## config.mk

```make
export PLATFORM = ihp-sg13g2
export DESIGN_NAME = if_queue
export DESIGN_NICKNAME = d
export VERILOG_FILES = /design/src/rtl/if_queue.sv
export SDC_FILE = /design/constraint.sdc
export NUM_CORES = 1
export LEC_CHECK = 0
export BUFFER_PORTS_ARGS = -buffer_cell sg13g2_buf_2
export CAP_MARGIN = 20
export CORE_MARGIN = 22
export CORE_UTILIZATION = 65
export CTS_BUF_LIST = sg13g2_buf_16
export DETAILED_ROUTE_END_ITERATION = 8
export GPL_ROUTABILITY_DRIVEN = 0
export GPL_TIMING_DRIVEN = 0
export PLACE_DENSITY = 0.92
export SKIP_CTS_REPAIR_TIMING = 1
export SLEW_MARGIN = 40
export SYNTH_ARGS = -nofsm -noshare
export SYNTH_HDL_FRONTEND = slang
export SYNTH_SLANG_ARGS = --single-unit
```

## constraint.sdc

```tcl
create_clock -name clk -period 3.3 [get_ports clk]
set_input_delay 0.66 -clock clk [delete_from_list [all_inputs] [get_ports clk]]
set_output_delay 0.66 -clock clk [all_outputs]
set_load 0.05 [all_outputs]
```

## src/rtl/if_queue.sv

```systemverilog
// Instruction fetch unit: issues one-word reads at the fetch PC and buffers the
// returned words with their PCs in a circular queue read by the decoder.
module if_queue #(
  parameter int DEPTH = 8
) (
  input  logic                     clk,
  input  logic                     rst,
  input  logic                     rdy,
  output logic                     memReq_o,
  output logic [31:0]              memAddr_o,
  input  logic                     memDone_i,
  input  logic [31:0]              memData_i,
  output logic                     fetchEmpty_o,
  output logic [31:0]              fetchData_o,
  output logic [31:0]              fetchPc_o,
  input  logic                     fetchPop_i,
  input  logic                     flush_i,
  input  logic [31:0]              flushPc_i,
  output logic [1:0]               dbg_state_o,
  output logic [$clog2(DEPTH):0]   dbg_count_o
);

  localparam int PW = $clog2(DEPTH);
  localparam int CW = PW + 1;

  typedef enum logic [1:0] {
    S_IDLE = 2'd0,
    S_WAIT = 2'd1,
    S_DROP = 2'd2
  } state_t;

  state_t          state_q, state_d;
  logic            mem_req_q, mem_req_d;
  logic [31:0]     mem_addr_q, mem_addr_d;
  logic [31:0]     pc_q, pc_d;
  logic [PW-1:0]   head_q, head_d;
  logic [PW-1:0]   tail_q, tail_d;
  logic [CW-1:0]   count_q, count_d;
  logic [31:0]     data_q [DEPTH];
  logic [31:0]     pcs_q  [DEPTH];

  logic            push;
  logic            pop;

  // Memory handshake: memReq_o/memAddr_o stay stable from issue until the
  // cycle memDone_i is sampled high; memDone_i outside WAIT/DROP is ignored.
  always_comb begin
    state_d    = state_q;
    mem_req_d  = mem_req_q;
    mem_addr_d = mem_addr_q;
    pc_d       = pc_q;
    head_d     = head_q;
    tail_d     = tail_q;
    count_d    = count_q;
    push       = 1'b0;
    pop        = 1'b0;

    if (rdy) begin
      if (flush_i) begin
        head_d  = '0;
        tail_d  = '0;
        count_d = '0;
        pc_d    = flushPc_i;
        case (state_q)
          S_WAIT, S_DROP: begin
            if (memDone_i) begin
              mem_req_d = 1'b0;
              state_d   = S_IDLE;
            end else begin
              state_d   = S_DROP;
            end
          end
          default: state_d = S_IDLE;
        endcase
      end else begin
        pop = fetchPop_i && (count_q != '0);
        case (state_q)
          S_IDLE: begin
            if (count_q < CW'(DEPTH)) begin
              mem_req_d  = 1'b1;
              mem_addr_d = pc_q;
              state_d    = S_WAIT;
            end
          end
          S_WAIT: begin
            if (memDone_i) begin
              push      = 1'b1;
              pc_d      = pc_q + 32'd4;
              mem_req_d = 1'b0;
              state_d   = S_IDLE;
            end
          end
          S_DROP: begin
            if (memDone_i) begin
              mem_req_d = 1'b0;
              state_d   = S_IDLE;
            end
          end
          default: state_d = S_IDLE;
        endcase

        if (pop) begin
          head_d = head_q + PW'(1);
        end
        if (push) begin
          tail_d = tail_q + PW'(1);
        end
        if (push && !pop) begin
          count_d = count_q + CW'(1);
        end else if (pop && !push) begin
          count_d = count_q - CW'(1);
        end
      end
    end
  end

  always_ff @(posedge clk or negedge rst) begin
    if (!rst) begin
      state_q    <= S_IDLE;
      mem_req_q  <= 1'b0;
      mem_addr_q <= '0;
      pc_q       <= '0;
      head_q     <= '0;
      tail_q     <= '0;
      count_q    <= '0;
    end else begin
      state_q    <= state_d;
      mem_req_q  <= mem_req_d;
      mem_addr_q <= mem_addr_d;
      pc_q       <= pc_d;
      head_q     <= head_d;
      tail_q     <= tail_d;
      count_q    <= count_d;
    end
  end

  // The entry PC is the fetch PC, which is still the request address in WAIT.
  always_ff @(posedge clk or negedge rst) begin
    if (!rst) begin
      for (int i = 0; i < DEPTH; i++) begin
        data_q[i] <= '0;
        pcs_q[i]  <= '0;
      end
    end else if (push) begin
      data_q[tail_q] <= memData_i;
      pcs_q[tail_q]  <= pc_q;
    end
  end

  assign memReq_o     = mem_req_q;
  assign memAddr_o    = mem_addr_q;
  assign fetchEmpty_o = (count_q == '0);
  assign fetchData_o  = data_q[head_q];
  assign fetchPc_o    = pcs_q[head_q];
  assign dbg_state_o  = state_q;
  assign dbg_count_o  = count_q;

endmodule
```

==> flow_metrics.py, run 1 <==
metrics = {
    "status": {
        "status": "finished, violations left",
        "violations": "fanout limit",
    },
    "timing": {
        "max_slew_margin": 0.773,
        "worst_pin_slew_ns": 0.570,
        "slew_viol_final": 0,
        "drv_fanout": 1,
        "fin_skew_ns": 0.00857,
        "hold_viol_final": 0,
        "setup_viol": 0,
        "period_needed_ns": 3.00,
        "fin_crit_sh": 0.908,
        "fmax_ghz": 0.334,
        "grt_setup_unrepaired": "false",
    },
    "critical_path": {
        "critPathRequiredTime_ns": 2.64,
        "critPathMaxFanout": 8,
        "cp.buffers_inverters": 6,
        "worstSetupStartpointType": "register",
        "path_cells": "buf_1 -> buf_2 -> buf_1 -> buf_1 -> buf_1 -> mux4_1 -> mux2_1 -> buf_2",
        "cpMaxStageDelayCell": "buf_1",
        "crit_type": "register to output port",
        "critPathArrivalTime_ns": 2.34,
        "cpMostUsedCell": "buf_1",
        "cpPeakStageDelay_ns": 0.45,
        "cp-end-kind": "output port",
        "crit_family": "buffers and inverters",
    },
    "clock_network": {
        "root_buffer": "buf_16",
        "clk_latency_ns": 0.33,
        "numCtsBuffers": 91,
        "clk_pin_slew_worst_paths_ns": 0.03,
        "htree_num_levels": 4,
        "clk_path_buf_depth": 3,
        "cts_tree": "done",
        "cts_sinks": 589,
    },
    "power_and_ir_drop": {
        "p_leak_nw": 1720,
        "power_density_nw_per_um2": 404,
        "power_mw": 23.4,
        "peakVddDrop_v": 0.00562,
    },
    "place": {
        "port_buffers": 137,
        "dp.final_hpwl_um": 79000,
        "postPlaceCellArea_um2": 53400,
        "placedCellCount": 2247,
    },
    "drt": {
        "viasPerCell": 7.85,
        "routed_wl_um": 110000,
        "ant_nets": 0,
        "drt_first_pass_iters": 5,
        "drc": 0,
        "wl_per_cell_um": 46.8,
        "via_count": 18400,
        "drt-initial-drc-count": 1383,
    },
    "die": {
        "start_util": 0.657,
        "die_y_um": 322,
        "core_area_um2": 76700,
        "top_level_ports": 174,
        "die-area_um2": 104000,
        "die_w_um": 322,
        "nWellTaps": 0,
        "rows": 73,
    },
    "grt": {
        "grt-ovfl-total": 0,
        "grt_max_degree": 17,
        "grt_usage": 0.136,
        "grt_pass1_vias": 19000,
        "antenna_found_initial": 0,
        "grt_pass1_wl_um": 161000,
    },
    "finish": {
        "antenna_cells": 0,
        "nNetsFinal": 2410,
        "fin_util": 0.754,
        "area.sequential_um2": 28900,
        "area_growth_pct": 14.9,
        "nFillCells": 2557,
        "drive_above_1_share": 0.137,
        "stdcell_area_um2": 57900,
        "multi_input_area_um2": 18800,
        "final-instance-count-excl-fill": 2345,
    },
    "synthesis": {
        "synth_flop_cell": "dfrbpq_1",
        "syn-cell-area_um2": 50400,
        "yosysWarnings": 1,
        "synth-seq-cells": 589,
        "synth_fp_nets": 1927,
        "seq_area_frac_synth": 0.573,
        "syn_inst": 1857,
        "synth_area_per_cell_um2": 27.1,
        "yosysUniqueCellTypes": 34,
    },
    "min_path": {
        "hp-class": "register to register",
    },
    "job": {
        "maxCapViolations": 0,
    },
}
synthesized netlist by cell type (8+ instances only):
cell / instances / area (µm²)
inv_1: 14 / 76.2
nand4_1: 16 / 174
buf_4: 30 / 435
a22oi_1: 11 / 119
mux2_1: 616 / 11200
buf_2: 15 / 136
nor3_1: 14 / 127
or2_1: 13 / 118
mux4_1: 128 / 4880
nand3_1: 24 / 218
nor2_1: 44 / 319
dfrbpq_1: 589 / 28900
and4_1: 11 / 160
buf_8: 31 / 731
nand2_1: 29 / 210
buf_1: 149 / 1080
a221oi_1: 8 / 116
o21ai_1: 33 / 299
nor4_1: 10 / 109
a21oi_1: 21 / 191
area by class of cell:
type / count / area share
Clock inverter: 1 / 0.000188
Clock buffer: 97 / 0.0761
Timing Repair Buffer: 390 / 0.0532
Sequential cell: 589 / 0.499
Multi-Input combinational cell: 1022 / 0.324
Inverter: 15 / 0.00144
Buffer: 231 / 0.0459
through the flow:
step / hold WS (ns) / TNS, ns / setup slack (ns)
2_1_floorplan: 0.298 / 0 / 1.36
3_3_place_gp: 0.296 / -2389.43 / -4.33
3_5_place_dp: 0.309 / 0 / 0.159
4_1_cts: 0.317 / 0 / 0.310
5_1_grt: 0.321 / 0 / 0.199
6_report: 0.315 / 0 / 0.304
flip-flops by register name (all words and copies together), names as in the netlist:
name,cells
memAddr_o,32
tail_q,3
head_q,3
dbg_count_o,4
data_q,256
memReq_o,1
pcs_q,256
dbg_state_o,2
pc_q,32
final timing paths:
| kind | start | cells past startpoint | endpoint | slack (ns) |
|---|---|---|---|---|
| setup / recovery | head_q[0]$_DFFE_PN0P_ | 8 | fetchPc_o[16] | 0.30 |
| hold / removal | pcs_q[58]$_DFFE_PN0P_ | 1 | pcs_q[58]$_DFFE_PN0P_ | 0.32 |
| setup reg to reg | dbg_state_o[1]$_DFFE_PN0P_ | 14 | pcs_q[52]$_DFFE_PN0P_ | 0.53 |
| hold reg to reg | pcs_q[58]$_DFFE_PN0P_ | 1 | pcs_q[58]$_DFFE_PN0P_ | 0.32 |
| max in group asynchronous | rst | 6 | pcs_q[104]$_DFFE_PN0P_ | 1.44 |
| min in group asynchronous | rst | 3 | data_q[75]$_DFFE_PN0P_ | 1.07 |
cells by family after synthesis:
group	share of synthesized area
AOI/OAI and AO/OA	0.0159
xor gates and xnor gates	0.00259
buffers and inverters	0.0544
DFF	0.573
muxes	0.319
and+or+nand+nor	0.0354
cells in the final DEF, fill, tap and decap left out, types with 5 or more instances in the layout:
master and instances:
buf_4 30, xor2_1 5, nand3_1 24, inv_1 14
buf_16 103, a21o_1 6, nor2b_1 7, buf_1 402
or4_1 5, buf_2 152, buf_8 31, and4_1 11
nor3_1 14, nor4_1 10, nor2_1 44, dfrbpq_1 589
or2_1 13, a22oi_1 11, o21ai_1 33, mux4_1 128
mux2_1 616, nand2_1 29, a21oi_1 21, nand4_1 16
a221oi_1 8
power breakdown:
group / switching [mW] / internal (mW)
Combinational: 3.07 / 2.69
Clock: 2.14 / 4.27
Sequential: 0.350 / 10.9
Total: 5.56 / 17.8
metal layers:
layer	up-vias	global-route usage	routed length [µm]
Metal2	9247	0.344	57000
Metal3	745	0.207	47100
Metal5	-	0.0000330	177
Metal1	8381	-	-
Metal4	36	0.00729	5330
No activity file was read; power rests on OpenSTA's default activity.
==> inputs of run 2 (changes only) <==
- ABC_AREA: default -> 1
==> run 2 against run 1 <==
Compared with the run above: worst setup slack got worse by 0.27 ns; sequential share of layout area down 0.79 points; design area rose by 1.6%; flip-flop and latch count stayed put; register-to-register slack worse by 0.08 ns; critical path depth up 4; clock power rose by 2%; largest power group unchanged; highest routed layer unchanged; the run still ends with fanout limit unresolved.
==> flow_metrics.py, run 2 <==
metrics = {
    "status": {
        "status": "finished, violations left",
        "violations": "fanout limit",
    },
    "die": {
        "nWellTaps": 0,
        "die_y_um": 322,
        "die_w_um": 322,
        "start_util": 0.655,
        "core_area_um2": 76600,
        "rows": 73,
        "top_level_ports": 174,
        "die-area_um2": 104000,
    },
    "drt": {
        "viasPerCell": 7.68,
        "wl_metal3_um": 63500,
        "highest_layer": "Metal5",
        "wl_metal2_um": 61300,
        "drt_first_pass_iters": 5,
        "routed_wl_um": 157000,
        "metal4_wirelength_um": 29400,
        "via_count": 29100,
        "drt-initial-drc-count": 3772,
        "ant_nets": 0,
        "wl_per_cell_um": 41.4,
        "drc": 0,
    },
    "timing": {
        "fin_crit_sh": 0.990,
        "drv_fanout": 1,
        "fin_skew_ns": 0.00763,
        "setup_viol": 0,
        "fin_ws_ns": 0.0344,
        "slew_viol_final": 0,
        "worst_pin_slew_ns": 0.398,
        "hold_viol_final": 0,
        "max_slew_margin": 0.841,
        "period_needed_ns": 3.27,
        "fmax_ghz": 0.306,
    },
    "finish": {
        "nNetsFinal": 3860,
        "final_cell_mix": "o21ai_1, buf_1, dfrbpq_1",
        "area_growth_pct": 17.2,
        "layout_commonest_cell": "o21ai_1",
        "drive_above_1_share": 0.0809,
        "reg_top3": "data_q: 256 flops, pcs_q: 256 flops",
        "antenna_cells": 0,
    },
    "critical_path": {
        "reg2reg_to": "pc_q[30]$_DFFE_PN0P_",
        "worstReg2RegStart": "pc_q[2]$_DFFE_PN0P_",
        "crit_type": "register to output port",
        "reg2reg_depth": 20,
        "cpMaxStageDelayCell": "buf_1",
        "critPathMaxFanout": 8,
        "critPathRequiredTime_ns": 2.64,
        "cpMostUsedCell": "buf_1",
        "path_cells": "buf_1 -> inv_1 -> buf_1 -> buf_2 -> buf_1 -> buf_2 -> buf_1 -> buf_1 -> nand3_1 -> a21oi_1 -> nand3b_1 -> buf_2",
        "cpPeakStageDelay_ns": 0.30,
        "critPathArrivalTime_ns": 2.61,
        "cp-end-kind": "output port",
        "worstSetupStartpointType": "register",
        "r2r_slack_ns": 0.45,
    },
    "clock_network": {
        "cts_tree": "done",
        "numCtsBuffers": 91,
        "clk_pin_slew_worst_paths_ns": 0.03,
        "root_buffer": "buf_16",
        "htree_num_levels": 4,
        "clk_latency_ns": 0.33,
        "cts_sinks": 589,
        "clk_path_buf_depth": 3,
    },
    "min_path": {
        "hp-start": "data_q[170]$_DFFE_PN0P_",
        "hp-class": "register to register",
        "holdPathEnd": "data_q[170]$_DFFE_PN0P_",
        "hold_path_depth": 2,
    },
    "grt": {
        "grt_usage": 0.193,
        "grt-ovfl-total": 0,
        "grt_pass1_vias": 27000,
        "grt_max_degree": 17,
        "antenna_found_initial": 0,
        "grt_pass1_wl_um": 225000,
    },
    "power_and_ir_drop": {
        "power_mw": 24.9,
        "peakVddDrop_v": 0.00979,
        "power_density_nw_per_um2": 424,
        "p_leak_nw": 1600,
    },
    "place": {
        "dp.final_hpwl_um": 110000,
        "port_buffers": 171,
        "pre_cts_slack_ns": 0.0146,
    },
    "synthesis": {
        "synth_commonest_cells": "o21ai_1, dfrbpq_1, nand2_1",
        "synth-seq-cells": 589,
        "yosysWarnings": 1,
        "yosysUniqueCellTypes": 27,
        "seq_area_frac_synth": 0.575,
        "synth_top_area_cell": "dfrbpq_1",
        "synth.most_common_cell": "o21ai_1",
        "syn-cell-area_um2": 50200,
        "synth_area_per_cell_um2": 15.8,
        "synth_flop_cell": "dfrbpq_1",
        "synth_top_area_frac": 0.575,
        "syn_inst": 3166,
        "netlist_top_cells_area": "dfrbpq_1, o21ai_1, nand2_1, a21oi_1, buf_1",
        "synth_fp_nets": 3236,
    },
    "job": {
        "maxCapViolations": 0,
    },
}
## run 2: how the worst max path moves through the flow
| stage | startpoint | end | slack, ns | depth (start not counted) |
|---|---|---|---|---|
| 6_report | head_q[0]$_DFFE_PN0P_ | fetchPc_o[29] | 0.03 | 12 |
| 5_1_grt | head_q[0]$_DFFE_PN0P_ | fetchPc_o[11] | -0.0002 | 13 |
| 4_1_cts | head_q[1]$_DFFE_PN0P_ | fetchPc_o[11] | -0.44 | 13 |
| 3_5_place_dp | head_q[1]$_DFFE_PN0P_ | fetchPc_o[11] | 0.01 | 13 |
| 3_3_place_gp | rst | data_q[85]$_DFFE_PN0P_ | -4.65 | 1 |
| 2_1_floorplan | pc_q[5]$_DFFE_PN0P_ | pc_q[30]$_DFFE_PN0P_ | 1.0 | 20 |
## run 2: critical path: cells and delay by family, from the launching register on
family                 cells  cell delay, ns
buffers and inverters      9            1.67
AND/OR/NAND/NOR            2            0.27
flip-flops                 1            0.18
AO/OA/AOI/OAI              1            0.15
## run 2: per-layer routing
metal   global-route usage  up-vias
Metal3               0.279     3279
Metal5             0.00583        -
Metal2               0.442    13300
Metal1                   -    12200
Metal4              0.0676      306
## run 2: area by class of cell
cell class	count	area, µm²
multi-input combinational	2058	17900
clock inverter	1	10.9
timing repair buffer	532	4210
sequential	589	28900
inverter	251	1380
clock buffer	97	4400
buffer	267	1990
fill	2783	17800
## run 2: logic make-up (layout without fill, tap and decap cells)
kind of cell | count (synthesis) | after routing | synth area share
compound gates | 1073 | 1073 | 0.196
xor+xnor | 16 | 16 | 0.00463
buf+inv | 519 | 1148 | 0.0673
flops | 589 | 589 | 0.575
mux | 1 | 1 | 0.000362
simple gates | 968 | 968 | 0.157
## run 2: through the flow
step,setup TNS [ns],cell area [µm²],hold WS [ns],utilization,instances
3_5_place_dp,0,54300,0.279,0.710,3698
2_1_floorplan,0,50200,0.266,-,3166
5_1_grt,-0.000160,58800,0.294,0.768,3795
6_report,0,58800,0.289,0.768,3795
3_3_place_gp,-2508.10,51700,0.275,0.675,3337
4_1_cts,-7.16,58700,0.287,0.767,3796
## run 2: where the power goes
part	switching (mW)	internal (mW)
Clock	2.26	4.27
Sequential	0.432	11.3
Combinational	4.95	1.75
Total	7.64	17.3
==> inputs of run 3 (changes only) <==
- CTS_BUF_LIST: sg13g2_buf_16 -> sg13g2_buf_4
==> run 3 against run 2 <==
Compared with the run above: the flow still finishes with violations (fanout limit); die area is the same; worst hold slack better by 0.0038 ns; global-route usage decreased by 1.1 points; design area decreased by 3.5%; worst setup slack better by 0.058 ns; total power decreased by 13%; register-to-register slack improved by 0.03 ns; sequential share of layout area is 1.8 points higher; clock-buffer cell count grew 32; critical path depth shrank 1; clock skew is 0.015 ns higher.
==> flow_metrics.py, run 3 (same netlist as run 2, synthesis figures left out) <==
metrics = {
    "die": {
        "die-area_um2": 104000,
        "top_level_ports": 174,
        "start_util": 0.655,
        "core_area_um2": 76600,
        "die_y_um": 322,
        "die_w_um": 322,
        "nWellTaps": 0,
        "rows": 73,
    },
    "finish": {
        "layout_commonest_cell": "o21ai_1",
        "final-instance-count-excl-fill": 3894,
        "reg_top3": "data_q: 256 flops, pcs_q: 256 flops",
        "fin_util": 0.741,
        "final_cell_mix": "o21ai_1, buf_1, dfrbpq_1",
        "drive_above_1_share": 0.0927,
        "antenna_cells": 0,
        "area_growth_pct": 13.0,
        "nFillCells": 3110,
        "nNetsFinal": 3883,
    },
    "timing": {
        "hold_viol_final": 0,
        "slew_viol_final": 0,
        "setup_viol": 0,
        "period_needed_ns": 3.21,
        "fin_ws_ns": 0.0919,
        "max_slew_margin": 0.846,
        "fmax_ghz": 0.312,
        "fin_crit_sh": 0.972,
        "worst_pin_slew_ns": 0.386,
        "fin_skew_ns": 0.0225,
        "drv_fanout": 1,
    },
    "grt": {
        "grt_max_degree": 17,
        "grt_pass1_wl_um": 214000,
        "grt_pass1_vias": 26600,
        "grt-ovfl-total": 0,
        "antenna_found_initial": 0,
        "grt_usage": 0.182,
    },
    "min_path": {
        "hp-start": "data_q[245]$_DFFE_PN0P_",
        "hp-class": "register to register",
        "hold_path_depth": 2,
        "holdPathEnd": "data_q[245]$_DFFE_PN0P_",
    },
    "critical_path": {
        "reg2reg_to": "pc_q[31]$_DFFE_PN0P_",
        "critPathArrivalTime_ns": 2.55,
        "r2r_slack_ns": 0.48,
        "critPathMaxFanout": 8,
        "critPathRequiredTime_ns": 2.64,
        "worstSetupStartpoint": "head_q[2]$_DFFE_PN0P_",
        "cp-end-kind": "output port",
        "crit_type": "register to output port",
        "worstSetupStartpointType": "register",
        "worstReg2RegStart": "pc_q[5]$_DFFE_PN0P_",
        "reg2reg_depth": 22,
    },
    "drt": {
        "drt_first_pass_iters": 5,
        "via_count": 28300,
        "wl_per_cell_um": 38.2,
        "ant_nets": 0,
        "drc": 0,
        "drt-initial-drc-count": 3406,
        "routed_wl_um": 149000,
        "viasPerCell": 7.28,
    },
    "clock_network": {
        "cts_tree": "done",
        "numCtsBuffers": 116,
        "htree_num_levels": 4,
        "cts_sinks": 589,
        "clk_path_buf_depth": 3,
        "clk_latency_ns": 0.51,
        "clk_pin_slew_worst_paths_ns": 0.05,
        "root_buffer": "buf_4",
    },
    "status": {
        "status": "finished, violations left",
        "violations": "fanout limit",
    },
    "power_and_ir_drop": {
        "peakVddDrop_v": 0.0180,
        "p_leak_nw": 1610,
        "power_density_nw_per_um2": 381,
    },
    "place": {
        "placedCellCount": 3698,
        "port_buffers": 171,
        "dp.final_hpwl_um": 110000,
        "pre_cts_slack_ns": 0.0146,
    },
    "job": {
        "maxCapViolations": 0,
    },
}
==> run 3: final cells by class <==
class                      count  area (µm²)  share of cell area
multi-input combinational   2058       17900               0.316
clock inverter                70         410             0.00723
buffer                       265        1980              0.0349
sequential                   589       28900               0.509
inverter                     251        1380              0.0244
timing repair buffer         532        4270              0.0753
clock buffer                 129        1870              0.0330
==> run 3: layer usage <==
layer / global-route usage / part of all wire / wire [µm] / vias up
Metal5: 0.00401 / 0.013 / 1880 / -
Metal4: 0.0500 / 0.16 / 24200 / 222
Metal3: 0.277 / 0.42 / 62900 / 2754
Metal2: 0.416 / 0.40 / 59600 / 13000
Metal1: - / - / - / 12300
==> run 3: where the power goes <==
group          internal, mW  switching, mW  total, mW
clock network          1.51           1.85       3.36
logic                  1.78           4.87       6.65
registers              11.2          0.419       11.6
==> run 3: worst max-delay path: stages, from the launching register on <==
cell	delay, ns
dfrbpq_1	0.18
buf_1	0.08
inv_1	0.08
buf_1	0.17
buf_4	0.19
buf_1	0.15
buf_2	0.20
buf_1	0.19
buf_4	0.20
o21ai_1	0.10
o21ai_1	0.28
buf_4	0.22
==> run 3: per-stage QoR <==
stage	cell area (µm²)	power (mW)	TNS, ns	hold WS, ns
2_1_floorplan	50200	15.4	0	0.266
3_3_place_gp	51700	17.6	-2508.10	0.275
3_5_place_dp	54300	18.1	0	0.279
4_1_cts	56600	21.3	-13.49	0.293
5_1_grt	56700	22.2	-0.00107	0.292
6_report	56700	21.6	0	0.293
==> run 3: worst max path at each step <==
stage | endpoint | slack (ns) | depth (start not counted)
floorplan | pc_q[30]$_DFFE_PN0P_ | 1.0 | 20
global placement | data_q[85]$_DFFE_PN0P_ | -4.65 | 1
detailed placement | fetchPc_o[11] | 0.01 | 13
CTS | fetchPc_o[11] | -0.57 | 13
global route | fetchPc_o[15] | -0.001 | 11
finish | fetchPc_o[15] | 0.09 | 11
